### src/rtl/alu_pipe.sv
// Two-stage pipelined ALU (MIPS R-type subset) with valid/ready handshakes on
// both sides. S1 holds the accepted operands, S2 holds the registered result and flags.
module alu_pipe #(
  parameter int OPERAND_SIZE = 8,
  parameter int OP_CODE_SIZE = 6
) (
  input  logic                    i_clk,
  input  logic                    i_rst_n,
  input  logic                    i_flush,
  input  logic                    i_valid,
  output logic                    o_ready,
  input  logic [OPERAND_SIZE-1:0] dato_a,
  input  logic [OPERAND_SIZE-1:0] dato_b,
  input  logic [OP_CODE_SIZE-1:0] op_code,
  output logic                    o_valid,
  input  logic                    i_ready,
  output logic [OPERAND_SIZE-1:0] o_resultado,
  output logic                    o_carry,
  output logic                    o_overflow,
  output logic                    o_zero,
  output logic                    o_negative,
  output logic                    o_illegal
);

  localparam int W   = OPERAND_SIZE;
  localparam int SHW = $clog2(OPERAND_SIZE);

  localparam logic [OP_CODE_SIZE-1:0] OP_ADD = OP_CODE_SIZE'(6'b100000);
  localparam logic [OP_CODE_SIZE-1:0] OP_SUB = OP_CODE_SIZE'(6'b100010);
  localparam logic [OP_CODE_SIZE-1:0] OP_AND = OP_CODE_SIZE'(6'b100100);
  localparam logic [OP_CODE_SIZE-1:0] OP_OR  = OP_CODE_SIZE'(6'b100101);
  localparam logic [OP_CODE_SIZE-1:0] OP_XOR = OP_CODE_SIZE'(6'b100110);
  localparam logic [OP_CODE_SIZE-1:0] OP_NOR = OP_CODE_SIZE'(6'b100111);
  localparam logic [OP_CODE_SIZE-1:0] OP_SLT = OP_CODE_SIZE'(6'b101010);
  localparam logic [OP_CODE_SIZE-1:0] OP_SLL = OP_CODE_SIZE'(6'b000000);
  localparam logic [OP_CODE_SIZE-1:0] OP_SRL = OP_CODE_SIZE'(6'b000010);
  localparam logic [OP_CODE_SIZE-1:0] OP_SRA = OP_CODE_SIZE'(6'b000011);

  logic                    r_s1_valid;
  logic [W-1:0]            r_s1_a;
  logic [W-1:0]            r_s1_b;
  logic [OP_CODE_SIZE-1:0] r_s1_op;

  logic                    r_s2_valid;
  logic [W-1:0]            r_s2_res;
  logic                    r_s2_carry;
  logic                    r_s2_ovf;
  logic                    r_s2_zero;
  logic                    r_s2_neg;
  logic                    r_s2_ill;

  logic                    w_s2_en;
  logic                    w_s1_en;
  logic                    w_accept;

  logic [SHW-1:0]          w_shamt;
  logic [W:0]              w_sum;
  logic [W:0]              w_diff;
  logic [W:0]              w_shl;
  logic [W:0]              w_shr;
  logic [W:0]              w_sra;
  logic                    w_slt;
  logic [W-1:0]            w_res;
  logic                    w_carry;
  logic                    w_ovf;
  logic                    w_ill;
  logic                    w_zero;
  logic                    w_neg;

  // Handshake: a stage may load when it is empty or the stage after it moves.
  assign w_s2_en  = ~r_s2_valid | i_ready;
  assign w_s1_en  = ~r_s1_valid | w_s2_en;
  assign o_ready  = w_s1_en & ~i_flush;
  assign w_accept = i_valid & o_ready;

  // Shifts run one bit wider so the last bit shifted out lands in the extra bit
  // (and is naturally 0 for a zero shift amount).
  assign w_shamt = r_s1_b[SHW-1:0];
  assign w_sum   = {1'b0, r_s1_a} + {1'b0, r_s1_b};
  assign w_diff  = {1'b0, r_s1_a} - {1'b0, r_s1_b};
  assign w_shl   = {1'b0, r_s1_a} << w_shamt;
  assign w_shr   = {r_s1_a, 1'b0} >> w_shamt;
  assign w_sra   = $unsigned($signed({r_s1_a, 1'b0}) >>> w_shamt);
  assign w_slt   = $signed(r_s1_a) < $signed(r_s1_b);

  always_comb begin
    w_res   = '0;
    w_carry = 1'b0;
    w_ovf   = 1'b0;
    w_ill   = 1'b0;
    case (r_s1_op)
      OP_ADD: begin
        w_res   = w_sum[W-1:0];
        w_carry = w_sum[W];
        w_ovf   = (r_s1_a[W-1] == r_s1_b[W-1]) & (w_sum[W-1] != r_s1_a[W-1]);
      end
      OP_SUB: begin
        w_res   = w_diff[W-1:0];
        w_carry = w_diff[W];
        w_ovf   = (r_s1_a[W-1] != r_s1_b[W-1]) & (w_diff[W-1] != r_s1_a[W-1]);
      end
      OP_AND:  w_res = r_s1_a & r_s1_b;
      OP_OR:   w_res = r_s1_a | r_s1_b;
      OP_XOR:  w_res = r_s1_a ^ r_s1_b;
      OP_NOR:  w_res = ~(r_s1_a | r_s1_b);
      OP_SLT:  w_res = {{(W-1){1'b0}}, w_slt};
      OP_SLL: begin
        w_res   = w_shl[W-1:0];
        w_carry = w_shl[W];
      end
      OP_SRL: begin
        w_res   = w_shr[W:1];
        w_carry = w_shr[0];
      end
      OP_SRA: begin
        w_res   = w_sra[W:1];
        w_carry = w_sra[0];
      end
      default: w_ill = 1'b1;
    endcase
  end

  assign w_zero = (w_res == '0);
  assign w_neg  = w_res[W-1];

  always_ff @(posedge i_clk or negedge i_rst_n) begin
    if (!i_rst_n) begin
      r_s1_valid <= 1'b0;
      r_s1_a     <= '0;
      r_s1_b     <= '0;
      r_s1_op    <= '0;
    end else if (i_flush) begin
      r_s1_valid <= 1'b0;
    end else if (w_s1_en) begin
      r_s1_valid <= i_valid;
      if (w_accept) begin
        r_s1_a  <= dato_a;
        r_s1_b  <= dato_b;
        r_s1_op <= op_code;
      end
    end
  end

  // S2 payload only reloads when S1 actually hands over an op.
  always_ff @(posedge i_clk or negedge i_rst_n) begin
    if (!i_rst_n) begin
      r_s2_valid <= 1'b0;
      r_s2_res   <= '0;
      r_s2_carry <= 1'b0;
      r_s2_ovf   <= 1'b0;
      r_s2_zero  <= 1'b0;
      r_s2_neg   <= 1'b0;
      r_s2_ill   <= 1'b0;
    end else if (i_flush) begin
      r_s2_valid <= 1'b0;
    end else if (w_s2_en) begin
      r_s2_valid <= r_s1_valid;
      if (r_s1_valid) begin
        r_s2_res   <= w_res;
        r_s2_carry <= w_carry;
        r_s2_ovf   <= w_ovf;
        r_s2_zero  <= w_zero;
        r_s2_neg   <= w_neg;
        r_s2_ill   <= w_ill;
      end
    end
  end

  assign o_valid     = r_s2_valid;
  assign o_resultado = r_s2_res;
  assign o_carry     = r_s2_carry;
  assign o_overflow  = r_s2_ovf;
  assign o_zero      = r_s2_zero;
  assign o_negative  = r_s2_neg;
  assign o_illegal   = r_s2_ill;

endmodule

### config.mk
export PLATFORM = asap7
export DESIGN_NAME = alu_pipe
export DESIGN_NICKNAME = d
export VERILOG_FILES = /design/src/rtl/alu_pipe.sv
export SDC_FILE = /design/constraint.sdc
export NUM_CORES = 1
export LEC_CHECK = 0
export BUFFER_PORTS_ARGS = -buffer_cell BUFx2_ASAP7_75t_R
export CORE_MARGIN = 1.5
export CORE_UTILIZATION = 61
export CORNER = TC
export CTS_CLUSTER_SIZE = 24
export DETAILED_ROUTE_END_ITERATION = 8
export PLACE_DENSITY = 0.85
export SLEW_MARGIN = 20
export SYNTH_ARGS = -nofsm -noshare
export SYNTH_HDL_FRONTEND = slang
export SYNTH_SLANG_ARGS = --single-unit
### constraint.sdc
# times in ps, capacitances in fF
create_clock -name i_clk -period 505 [get_ports i_clk]
set_input_delay 0 -clock i_clk [delete_from_list [all_inputs] [get_ports i_clk]]
set_output_delay 0 -clock i_clk [all_outputs]
set_load 2 [all_outputs]
After elaboration in Yosys (flattened, before gate mapping) --
Index checks and enable logic that the tools add are counted. Widths: inputs -> output; s select.
Storage, ports and cells: bits in latches 0, input port bits 27, RAM bits 0, memory bits (read-only) 0, register bits after elaboration 37, memories kept 0, output and inout port bits 15
Cells by class: mux-type cells 8, order comparisons 1, reduce and logical (&&, ||, !) cells 7, bitwise operators 13, multipliers 0, $add $sub $neg 2, div/mod/pow operators 0, shift-type cells 3, equal/unequal tests 13
Operator list (number):
- $pmux 8 s10 | 1
- $eq 6x6->1 const B | 7
- $eq 6x2->1 const B | 2
- $reduce_or 10->1 | 1
- $add 8x8->9 | 1
- $shl 8x3->9 | 1
- $shr 9x3->9 | 1
- $sshr 9x3->9 | 1
- $sub 8x8->9 | 1
- $and 8x8->8 | 1
- $logic_not 8->1 | 1
- $lt 8x8->1 | 1
- $not 8->8 | 1
- $or 8x8->8 | 1
- $xor 8x8->8 | 1
- $logic_not 6->1 | 1
- $reduce_and 3->1 | 2
- $mux 1 | 5
- $pmux 1 s5 | 1
- $and 1x1->1 | 4
- $reduce_bool 2->1 | 2
- $ne 1x1->1 | 3
- $not 1->1 | 3
- $or 1x1->1 | 2
- 2 further kinds | 2

Longest topological paths before layout --
Gate-level depths: netlist of run 1.
depth in word-level cells 6, gate-level depth with buffers 12, depth with buffers taken out 11

Worst setup path before layout of run 1 --
OpenSTA, ideal clock, no wires.
path type reg2reg, from register r_s1_b[0], to register r_s2_zero, in the netlist o_zero, setup slack 85.1 ps, path buffers 2, library setup time 21.8 ps, arrival 398.1 ps, stages on the path, launching flop included 13, path through DFFASRHQNx1 > BUFx2 > BUFx2 > NOR2x1 > FAx1 > MAJx2 > AO21x1 > OA211x2 > OA21x2 > NOR3x1 > OA31x2 > AND5x1 > AO32x1
Between the ends: longest elaborated chain between the ends 4, elaborated cells between the ends (all ways) 12
Ends and longest elaborated chain:
- start, declared | line 41 | logic [W-1:0] r_s1_b;
- start signal, assigned | line 138 | r_s1_b <= dato_b;
- parallel branches: the longest is 2 deep, another holds $sub 8x8->9
- $pmux 8 s10 * | line 91 | case (r_s1_op)
- $logic_not 8->1 * | line 123 | assign w_zero = (w_res == '0);
- end signal, assigned | line 162 | r_s2_zero <= w_zero;
- end, declared | line 48 | logic r_s2_zero;
Every way passes the cells marked *. A chain may end at the register's enable or synchronous reset.

Final worst setup path of run 1 --
from register r_s1_b[2], to register r_s2_zero, in the netlist o_zero
The elaborated chain is that of the path after synthesis.

==> metrics.md, run 1 <==
| Metric | Value |
|---|---|
| R2r setup slk | 56 ps |
| Share of the synthesized area in the top cell type | between 20% and 30% |
| GRT Total Usage | 10.1% |
| Worst R2R Start | r_s1_b[2] |
| Skew-Pair Late Insertion Delay | between 50 and 60 ps |
| Peak supply drop | 0.00169 V |
| Sum Neg Setup Slack | 0 ps |
| LEAKAGE | between 40 and 50 nW |
| Largest cells by area after synthesis | DFFASRHQNx1 (25%), OA211x2 (7.2%), AO21x1 (6.2%) |
| Num CTS Buffers | 5 |
| Gpl congestion | between 0.5 and 0.6 |
| Area leader, netlist | DFFASRHQNx1 |
| DIE AREA | roughly 160 sq um |
| Fin Hold WS | 0.211 ps |
| RSZ-0062 raised after global routing | no |
| Die Wd | ~12 um |
| CTS tree | done |
| CTS resizes | 0 |
| CTS Buffer Depth | 2 |
| Synth cell count leaders | AO21x1 (39), INVx1 (39), DFFASRHQNx1 (36) |
| FILL cells | 414 |
| Tmin final | 449 ps |
| Critical path required time | 543 ps |
| Total wire length | approximately 1300 um |
| Final setup fails | 0 |
| Measured slew at the worst slew-check pin | 157 ps |
| Fin. max-slew vios | 0 |
| Max-Cap Viols | 0 |
| Warning count from the yosys run | 1 |
| Startpoint Class | register |
| Syn_area_per_cell | about 0.12 sq um |
| 1st-iter DRT viols | 140 |
| Hpwl dp | 875 um |
| Fin crit share | 88.9% |
| Crit. End Element | register |
| Placed insts | between 500 and 600 |
| Nets | approximately 600 |
| Relative slew margins | 50.9% |
| Clk pin slew, worst setup/hold paths | 39 ps |
| DRC viols | 0 |
| Reg2reg end | o_zero |
| Seq/Total Area, Yosys | around 25% |
| Clock Skews | between 6 and 7 ps |
| Row cnt | 34 |
| Gr ovfl total | 0 |
| Vias | 4821 |
| Max Clock Freq | 2230 MHz |
| Largest net degree at the start of global routing | 37 |
| Post-CTS repair timing setup buffer count | 0 |
| Core footprint | around 87 sq um |
| Critical path class | reg2reg |
| Global-route wire length before repair | between 2000 and 2500 um |
| Hold violation count in the final report | 0 |
| Antenna Cells | 0 |
| Post-Syn Instances | ~450 |
| Vias in the first global route | around 4.3k |
| I/O Pins | 42 |
| TritonCTS Sinks | 36 |
| Distinct cells, synth | between 40 and 50 |
| Drt first pass iters | 6 |
| CP Data Arrival Time | 487 ps |
| Proportion of layout cells with a drive suffix above 1 | 48.4% |
| Final Instance Count excl. Fillers | 645 |
| R2R cell count | 10 |
| Hold Crit Class | in2async |
| Vias per cell | ~7.5 |
| Status | completed |
| Port Buf Inserts | 41 |
| Root Driver | BUFx2 |
| CTS H-Tree Depth | 2 |
| DR WL/cell | ~2.0 um |
| Dominant synthesized flop cell | DFFASRHQNx1 |
| Overall power | 395 uW |
| Crit-path max FO | 25 |
| Pwr/cell area | 6060 mW/mm^2 |
| Detail Route Antenna Nets | 0 |
| P&R area growth vs syn | 19.1% |
| Initial Utilization | 63.1% |
| Seq cells post-synth | 36 |
| Die H | between 10 and 15 um |
| Hold-fix buffers, CTS | 75 |
| Async S/R FF share, synth | 100% |
| Synthesized area | 54.7 sq um |
layout make-up:
| class | count | area (sq um) | share of cell area, % |
|---|---|---|---|
| Clock inverter | 1 | 0.0875 | 0.134 |
| Tap cell | 68 | 1.98 | 3.04 |
| Multi-Input combinational cell | 327 | 35.8 | 54.9 |
| Inverter | 41 | 1.84 | 2.82 |
| Clock buffer | 7 | 0.612 | 0.940 |
| Tie cell | 36 | 1.57 | 2.42 |
| Sequential cell | 36 | 13.6 | 20.9 |
| Timing Repair Buffer | 129 | 9.65 | 14.8 |
cells in the final DEF, fill, tap and decap left out, drive strengths merged, types with 12 or more instances in the layout:
cell         n
AND2        21
OR3         28
DFFASRHQN   36
TIEHI       36
NAND2       27
NOR2        27
OA21        26
AO21        39
BUF        136
AND3        15
INV         42
OA211       34
XNOR2       18
OR2         12
where the power goes:
group | switching [mW] | total [mW] | internal, mW | leakage [nW]
sequential | 0.0196 | 0.108 | 0.0881 | 6.25
clock | 0.0301 | 0.0497 | 0.0196 | 0.750
combinational | 0.113 | 0.237 | 0.124 | 40.2
through the flow:
| stage | setup slack, ps | area [sq um] | util, % |
|---|---|---|---|
| 2_1_floorplan | 85.1 | 56.2 | - |
| 3_3_place_gp | 72.2 | 59.0 | 68.0 |
| 3_5_place_dp | 66.9 | 59.0 | 68.0 |
| 4_1_cts | 60.1 | 65.2 | 75.1 |
| 5_1_grt | 42.5 | 65.2 | 75.1 |
| 6_report | 56.1 | 65.2 | 75.1 |
worst max-delay path by stage:
stage / startpoint / to / depth (start not counted)
after floorplan: r_s1_b[0] / o_zero / 12
after CTS: r_s1_b[2] / o_zero / 10
after detailed placement: r_s1_b[2] / o_zero / 10
after global routing: r_s1_b[2] / o_zero / 10
final: r_s1_b[2] / o_zero / 10
after global placement: r_s1_b[2] / o_zero / 10
metal layers:
| metal | share of wire, % | track usage, % | wire length (um) |
|---|---|---|---|
| M4 | 13 | 1.98 | 168 |
| M3 | 52 | 22.7 | 664 |
| M7 | 0 | 0 | 0 |
| M2 | 32 | 21.5 | 403 |
| M6 | 0 | 0 | 0 |
| M5 | 3.1 | 2.39 | 39 |
worst max-delay path, stage by stage (launching register included):
cell and delay (ps):
DFFASRHQNx1 73, BUFx3 50, AO221x1 40, AOI221x1 25, OR4x1 54, NAND3x2 27
FAx1 46, OA22x2 32, AND4x1 26, OA211x2 29, AO32x1 25
sequential cells by signal, summed over array words and instances (netlist names):
signal,count
r_s1_op,6
o_illegal,1
o_valid,1
r_s1_a,8
r_s1_valid,1
o_overflow,1
o_resultado,8
r_s1_b,8
o_carry,1
o_zero,1
cell families (layout without fill, tap and decap cells):
kind of cell | count (synthesis) | in the layout | synth area share, %
and+or+nand+nor | 154 | 154 | 26.5
AOI/OAI and AO/OA | 138 | 138 | 29.0
buffers and inverters | 83 | 178 | 9.62
DFF | 36 | 36 | 24.9
xor gates and xnor gates | 21 | 21 | 6.16
adders and majority gates | 14 | 14 | 3.76
other | 1 | 36 | 0.0799
Power figures use the tool's default switching activity.
==> run 2: changes to the inputs <==
--- a/config.mk
+++ b/config.mk
@@ -5,13 +5,14 @@
 export SDC_FILE = /design/constraint.sdc
 export NUM_CORES = 1
 export LEC_CHECK = 0
+export ABC_AREA = 1
 export BUFFER_PORTS_ARGS = -buffer_cell BUFx2_ASAP7_75t_R
 export CORE_MARGIN = 1.5
-export CORE_UTILIZATION = 61
+export CORE_UTILIZATION = 66
 export CORNER = TC
 export CTS_CLUSTER_SIZE = 24
 export DETAILED_ROUTE_END_ITERATION = 8
-export PLACE_DENSITY = 0.85
+export PLACE_DENSITY = 0.9
 export SLEW_MARGIN = 20
 export SYNTH_ARGS = -nofsm -noshare
 export SYNTH_HDL_FRONTEND = slang
==> constraint.sdc (replaced) <==
# times in ps, capacitances in fF
create_clock -name i_clk -period 520 [get_ports i_clk]
set_input_delay 0 -clock i_clk [delete_from_list [all_inputs] [get_ports i_clk]]
set_output_delay 0 -clock i_clk [all_outputs]
set_load 2 [all_outputs]
==> metrics.md, run 2 <==
| Metric | Value |
|---|---|
| Status | finished, violations left |
| Failing checks | hold timing |
| Gr ovfl total | 0 |
| Area leader, netlist | DFFASRHQNx1 |
| I/O Pins | 42 |
| TritonCTS Sinks | 36 |
| CTS Buffer Depth | 2 |
| P_int | approximately 200 uW |
| CTS tree | done |
| Fin crit share | between 80% and 90% |
| Slowest cell delay on critical path | between 60 and 70 ps |
| Hpwl dp | ~1100 um |
| CTS resizes | 0 |
| Seq/Total Area, Yosys | roughly 22% |
| Sum Neg Setup Slack | 0 ps |
| DRC viols | 0 |
| Async S/R FF share, synth | 100% |
| Max Clock Freq | 2340 MHz |
| Num CTS Buffers | 5 |
| Startpoint Class | register |
| Sequential power share | 25.6% |
| Hold Crit Class | in2async |
| Switching fraction of total power | 50.4% |
| Port Buf Inserts | a little over 40 |
| Critical path class | reg2reg |
| Final setup fails | 0 |
| Post-place setup slack | between 100 and 150 ps |
| Power share of the clock group | 12.0% |
| Final Instance Count excl. Fillers | 740 |
| Row cnt | 35 |
| CTS H-Tree Depth | 2 |
| Fin. max-slew vios | 0 |
| LEAKAGE | 50.4 nW |
| Root Driver | BUFx2 |
| Antenna Cells | 0 |
| Syn_area_per_cell | 0.115 sq um |
| RSZ-0062 raised after global routing | no |
| Combinational power share | a little over three fifths |
| Placed insts | 657 |
| Vias per cell | about 6.8 |
| Die Wd | 12.6 um |
| Max-Cap Viols | 0 |
| Global-route wire length before repair | around 2300 um |
| Total wire length | around 1500 um |
| P&R area growth vs syn | 18.4% |
| Proportion of layout cells with a drive suffix above 1 | 30.1% |
| Peak supply drop | 0.00177 V |
| CP max stage cell | DFFASRHQNx1 |
| Crit-path max FO | 20 |
| Largest cells by area after synthesis | DFFASRHQNx1 (22%), NOR2x1 (13%), NAND2x1 (9.9%) |
| Vias in the first global route | 4811 |
| Critical path origin | r_s1_b[2] |
| DIE AREA | 159 sq um |
| Share of the synthesized area in the top cell type | about 22% |
| Detail Route Antenna Nets | 0 |
| Vias | ~5.0k |
| Post-route setup slack | 93.2 ps |
| Fin Hold WS | -2.88 ps |
| Most common cell after layout, fill and taps aside | BUFx2 |
| Clk pin slew, worst setup/hold paths | 42 ps |
| Largest net degree at the start of global routing | 45 |
| Pwr/cell area | about 5600 mW/mm^2 |
| Hold violation count in the final report | 5 |
| CP Data Arrival Time | 465 ps |
| Placed cell areas | 65.9 sq um |
| Most frequent cells in the layout | BUFx2 (122), NOR2x1 (93), NAND2x1 (69) |
| Tmin final | 427 ps |
| Final instance area | about 72 sq um |
| Core footprint | 90.3 sq um |
| Nets | 700 |
| 1st-iter DRT viols | around 130 |
| Crit. End Element | register |
| Relative slew margins | about half |
| Warning count from the yosys run | 1 |
| Drt first pass iters | 4 |
| Crit path cell chain | BUFx3, XNOR2x2, AOI21x1, AOI21x1, NAND2x1, NAND2x2, FAx1, NOR2x1, NOR3x1, NAND3x1, NOR2x1, NOR2x1, AO21x1 |
| Synth cell count leaders | NOR2x1 (93), NAND2x1 (69), INVx1 (56) |
| Dominant synthesized flop cell | DFFASRHQNx1 |
| Measured slew at the worst slew-check pin | 156 ps |
| Synthesized area | between 60 and 70 sq um |
| Top-count cell post-synth | NOR2x1 |
| Seq cells post-synth | 36 |
| Clock Skews | 7.37 ps |
| Gpl congestion | 0.638 |
| Post-Syn Instances | 528 |
| Post-CTS repair timing setup buffer count | 0 |
| Finished Core Util | 79.9% |
| Initial Utilization | 67.5% |
| GRT Total Usage | 11.2% |
| Critical path required time | 558 ps |
| Worst R2R Start | r_s1_b[2] |
| Overall power | 402 uW |
| Skew-Pair Late Insertion Delay | 57 ps |
| DR WL/cell | 1.96 um |
| Die H | 12.6 um |
| FILL cells | 404 |
| Switching power | 203 uW |
| CP most frequent cell | NOR2x1 |
| Distinct cells, synth | 35 |
==> run 2: critical path, delay by kind of cell, from the launching register on <==
family                   cells  cell delay (ps)
AO/OA/AOI/OAI                3               56
adder cells (fa/ha/maj)      1               52
buffers and inverters        1               50
AND/OR/NAND/NOR              7              126
flip-flops                   1               69
XOR/XNOR                     1               52
==> run 2: layout make-up <==
cell class	instances	area, sq um	share of cell area [%]
repair buffers	122	8.97	12.4
well taps	70	2.04	2.83
multi-input cells	398	41.8	58.0
clock inverters	1	0.0875	0.121
clock buffers	6	0.569	0.788
tie cells	36	1.57	2.18
flip-flops and latches	36	13.6	18.9
inverters	71	3.41	4.73
==> run 2: routing by layer <==
metal / up-vias / routed length (um) / track usage, %
M1: 1930 / - / -
M2: 2688 / 440 / 22.3
M3: 358 / 796 / 25.7
M4: 46 / 171 / 3.12
M5: 0 / 43 / 2.55
M6: 0 / 0 / 0
M7: - / 0 / 0
==> run 2: path summary, 6_finish.rpt <==
| check | endpoint | slack [ps] | cells past startpoint |
|---|---|---|---|
| worst max-delay path | o_resultado[7] | 93 | 13 |
| worst min-delay path | r_s1_a[6] | -3 | 3 |
| worst max register to register | o_resultado[7] | 93 | 13 |
| worst min register to register | o_carry | 57 | 1 |
| max in group asynchronous | r_s1_b[1] | 485 | 3 |
| min in group i_clk | o_valid | 3 | 5 |
==> run 2: cell families after synthesis <==
family,Yosys count,share of synthesized area (%)
simple gates,255,41.8
fa+ha+maj,4,1.22
compound gates,130,23.2
xor+xnor,9,2.37
buf+inv,93,8.90
flops,36,22.4
other cells,1,0.0718
==> run 2: what timing repair did <==
action / CTS / global route
hold buffers: 76 / 0
setup endpoints to repair: 0 / 0
endpoints found under the hold margin: 60 / 0
==> run 2: power by group through the flow <==
stage,registers [mW],clock network [mW],logic [mW]
after floorplan,0.0978,0,0.210
after global placement,0.104,0,0.229
after detailed placement,0.105,0,0.233
after CTS,0.102,0.0473,0.247
after global routing,0.104,0.0506,0.261
final,0.103,0.0483,0.251
==> run 3: changes to the inputs <==
--- a/config.mk
+++ b/config.mk
@@ -5,14 +5,14 @@
 export SDC_FILE = /design/constraint.sdc
 export NUM_CORES = 1
 export LEC_CHECK = 0
-export ABC_AREA = 1
+export ABC_AREA = 0
 export BUFFER_PORTS_ARGS = -buffer_cell BUFx2_ASAP7_75t_R
 export CORE_MARGIN = 1.5
-export CORE_UTILIZATION = 66
+export CORE_UTILIZATION = 61
 export CORNER = TC
 export CTS_CLUSTER_SIZE = 24
 export DETAILED_ROUTE_END_ITERATION = 8
-export PLACE_DENSITY = 0.9
+export PLACE_DENSITY = 0.85
 export SLEW_MARGIN = 20
 export SYNTH_ARGS = -nofsm -noshare
 export SYNTH_HDL_FRONTEND = slang
==> constraint.sdc (replaced) <==
# times in ps, capacitances in fF
create_clock -name i_clk -period 410 [get_ports i_clk]
set_input_delay 0 -clock i_clk [delete_from_list [all_inputs] [get_ports i_clk]]
set_output_delay 0 -clock i_clk [all_outputs]
set_load 2 [all_outputs]
==> metrics.md, run 3 (same netlist as run 1, synthesis figures left out) <==
| Metric | Value |
|---|---|
| CTS tree | done |
| Delay-heaviest family, CP | compound AO/OA/AOI/OAI gates |
| Initial Utilization | a little over three fifths |
| Most common cell after layout, fill and taps aside | BUFx2 |
| Status | finished, violations left |
| Critical path required time | 445 ps |
| CP max stage cell | DFFASRHQNx1 |
| Max Clock Freq | around 2300 MHz |
| Total wire length | between 1000 and 1500 um |
| I/O Pins | 42 |
| Vias in the first global route | approximately 4.4k |
| Overall power | 508 uW |
| Vias | 4984 |
| Crit path cell chain | INVx2, AO221x1, AOI221x1, OR4x1, NAND3x2, FAx1, OA22x2, AND4x1, OA211x2, AO32x1 |
| Nets | 632 |
| Tmin final | 426 ps |
| RSZ-0062 raised after global routing | yes |
| Hold violation count in the final report | 3 |
| Die H | 12.5 um |
| Final setup fails | 1 |
| Placed insts | 580 |
| Num CTS Buffers | 5 |
| Reg2reg end | o_zero |
| Relative slew margins | about half |
| Root Driver | BUFx2 |
| FILL cells | ~390 |
| Crit-path max FO | 4 |
| Port Buf Inserts | 41 |
| LEAKAGE | 50.4 nW |
| Core footprint | 86.8 sq um |
| CTS H-Tree Depth | 2 |
| Max-Cap Viols | 0 |
| Final Instance Count excl. Fillers | ~670 |
| Crit. End Element | register |
| Worst R2R Start | r_s1_a[2] |
| Row cnt | 34 |
| GRT Total Usage | between 10% and 20% |
| Pwr/cell area | 7510 mW/mm^2 |
| Hpwl dp | 931 um |
| Finished Core Util | ~78% |
| P&R area growth vs syn | 23.6% |
| Largest net degree at the start of global routing | 45 |
| Clk pin slew, worst setup/hold paths | 36 ps |
| Most frequent cells in the layout | BUFx2 (122), AO21x1 (39) |
| Post-route setup slack | -16.4 ps |
| Post-place setup slack | -8.73 ps |
| Failing checks | hold timing, setup timing |
| Fin Hold WS | -0.670 ps |
| Global-route wire length before repair | approximately 2100 um |
| Critical path class | reg2reg |
| Fin. max-slew vios | 0 |
| DR WL/cell | 2.08 um |
| CTS Buffer Depth | 2 |
| R2r setup slk | -16 ps |
| Skew-Pair Late Insertion Delay | 57 ps |
| Detail Route Antenna Nets | 0 |
| Gpl congestion | 0.595 |
| Drt first pass iters | 4 |
| Slowest cell delay on critical path | 78 ps |
| Hold Crit Class | in2async |
| CP Data Arrival Time | 462 ps |
| Fin crit share | 104% |
| Critical path buffers and inverters | 1 |
| Peak supply drop | 0.00223 V |
| 1st-iter DRT viols | 100 |
| Measured slew at the worst slew-check pin | 160 ps |
| DIE AREA | 156 sq um |
| Gr ovfl total | 0 |
| TritonCTS Sinks | 36 |
| R2R cell count | 10 |
| Die Wd | 12.5 um |
| Proportion of layout cells with a drive suffix above 1 | 51.1% |
| Startpoint Class | register |
| Clock Skews | 8.03 ps |
| DRC viols | 0 |
| Antenna Cells | 0 |
| Vias per cell | 7.43 |
[run 3: cell types whose count changed in the layout (fill, tap and decap cells not counted), moves of 27 or more]
| cell | change |
|---|---|
| NAND2x1 | -43 |
| OA211x2 | +34 |
| BUFx3 | +31 |
| NOR2x1 | -66 |
| AOI21x1 | -27 |
| OAI21x1 | -34 |
[run 3: repair_timing]
item                                    in CTS  in global routing
pin swaps                                    1                  8
gates resized for setup                      2                  2
hold buffers                                75                  0
setup buffers                                2                  6
hold endpoints to repair                    63                  0
endpoints found under the setup margin       1                  1
[run 3: per-layer routing]
metal	GRT usage [%]	vias to the layer above	wire length [um]
M5	2.82	2	62
M2	22.1	2618	411
M7	0	-	0
M1	-	1842	-
M3	23.5	469	731
M4	2.32	53	189
M6	0	0	0
[run 3: area by class of cell]
type / count / area [sq um] / share of cell area [%]
multi-input combinational: 327 / 35.8 / 53.0
sequential: 36 / 13.6 / 20.2
timing repair buffer: 155 / 12.0 / 17.8
tap: 68 / 1.98 / 2.93
inverter: 41 / 1.88 / 2.78
tie: 36 / 1.57 / 2.33
clock buffer: 7 / 0.612 / 0.905
clock inverter: 1 / 0.0875 / 0.129
[run 3: per-stage QoR]
step / setup TNS (ps) / hold WS (ps) / area, sq um
after floorplan: 0 / -21.2 / 56.3
after global placement: 0 / 14.8 / 60.6
after detailed placement: -8.73 / 15.0 / 60.6
after CTS: -1.38 / 2.78 / 67.0
after global routing: -32.0 / 2.38 / 67.7
final: -16.4 / -0.670 / 67.7
[run 3: worst max-delay path by stage]
| stage | slack, ps | end | cells past startpoint | start |
|---|---|---|---|---|
| floorplan | 3 | o_zero | 12 | r_s1_b[0] |
| global placement | 2 | o_zero | 10 | r_s1_a[4] |
| detailed placement | -9 | o_zero | 10 | r_s1_a[4] |
| CTS | -1 | o_zero | 10 | r_s1_b[4] |
| global route | -25 | o_zero | 10 | r_s1_a[2] |
| finish | -16 | o_zero | 10 | r_s1_a[2] |
[run 3: tightest hold or removal path: stages]
cell,delay [ps]
BUFx2,13
BUFx2,16
BUFx2,67
[run 3: power by group]
| part | switching, mW | total [mW] | leakage, nW | internal, mW |
|---|---|---|---|---|
| logic | 0.155 | 0.323 | 43.4 | 0.168 |
| registers | 0.0162 | 0.125 | 6.25 | 0.108 |
| clock network | 0.0370 | 0.0611 | 0.750 | 0.0241 |
| total | 0.208 | 0.508 | 50.4 | 0.300 |
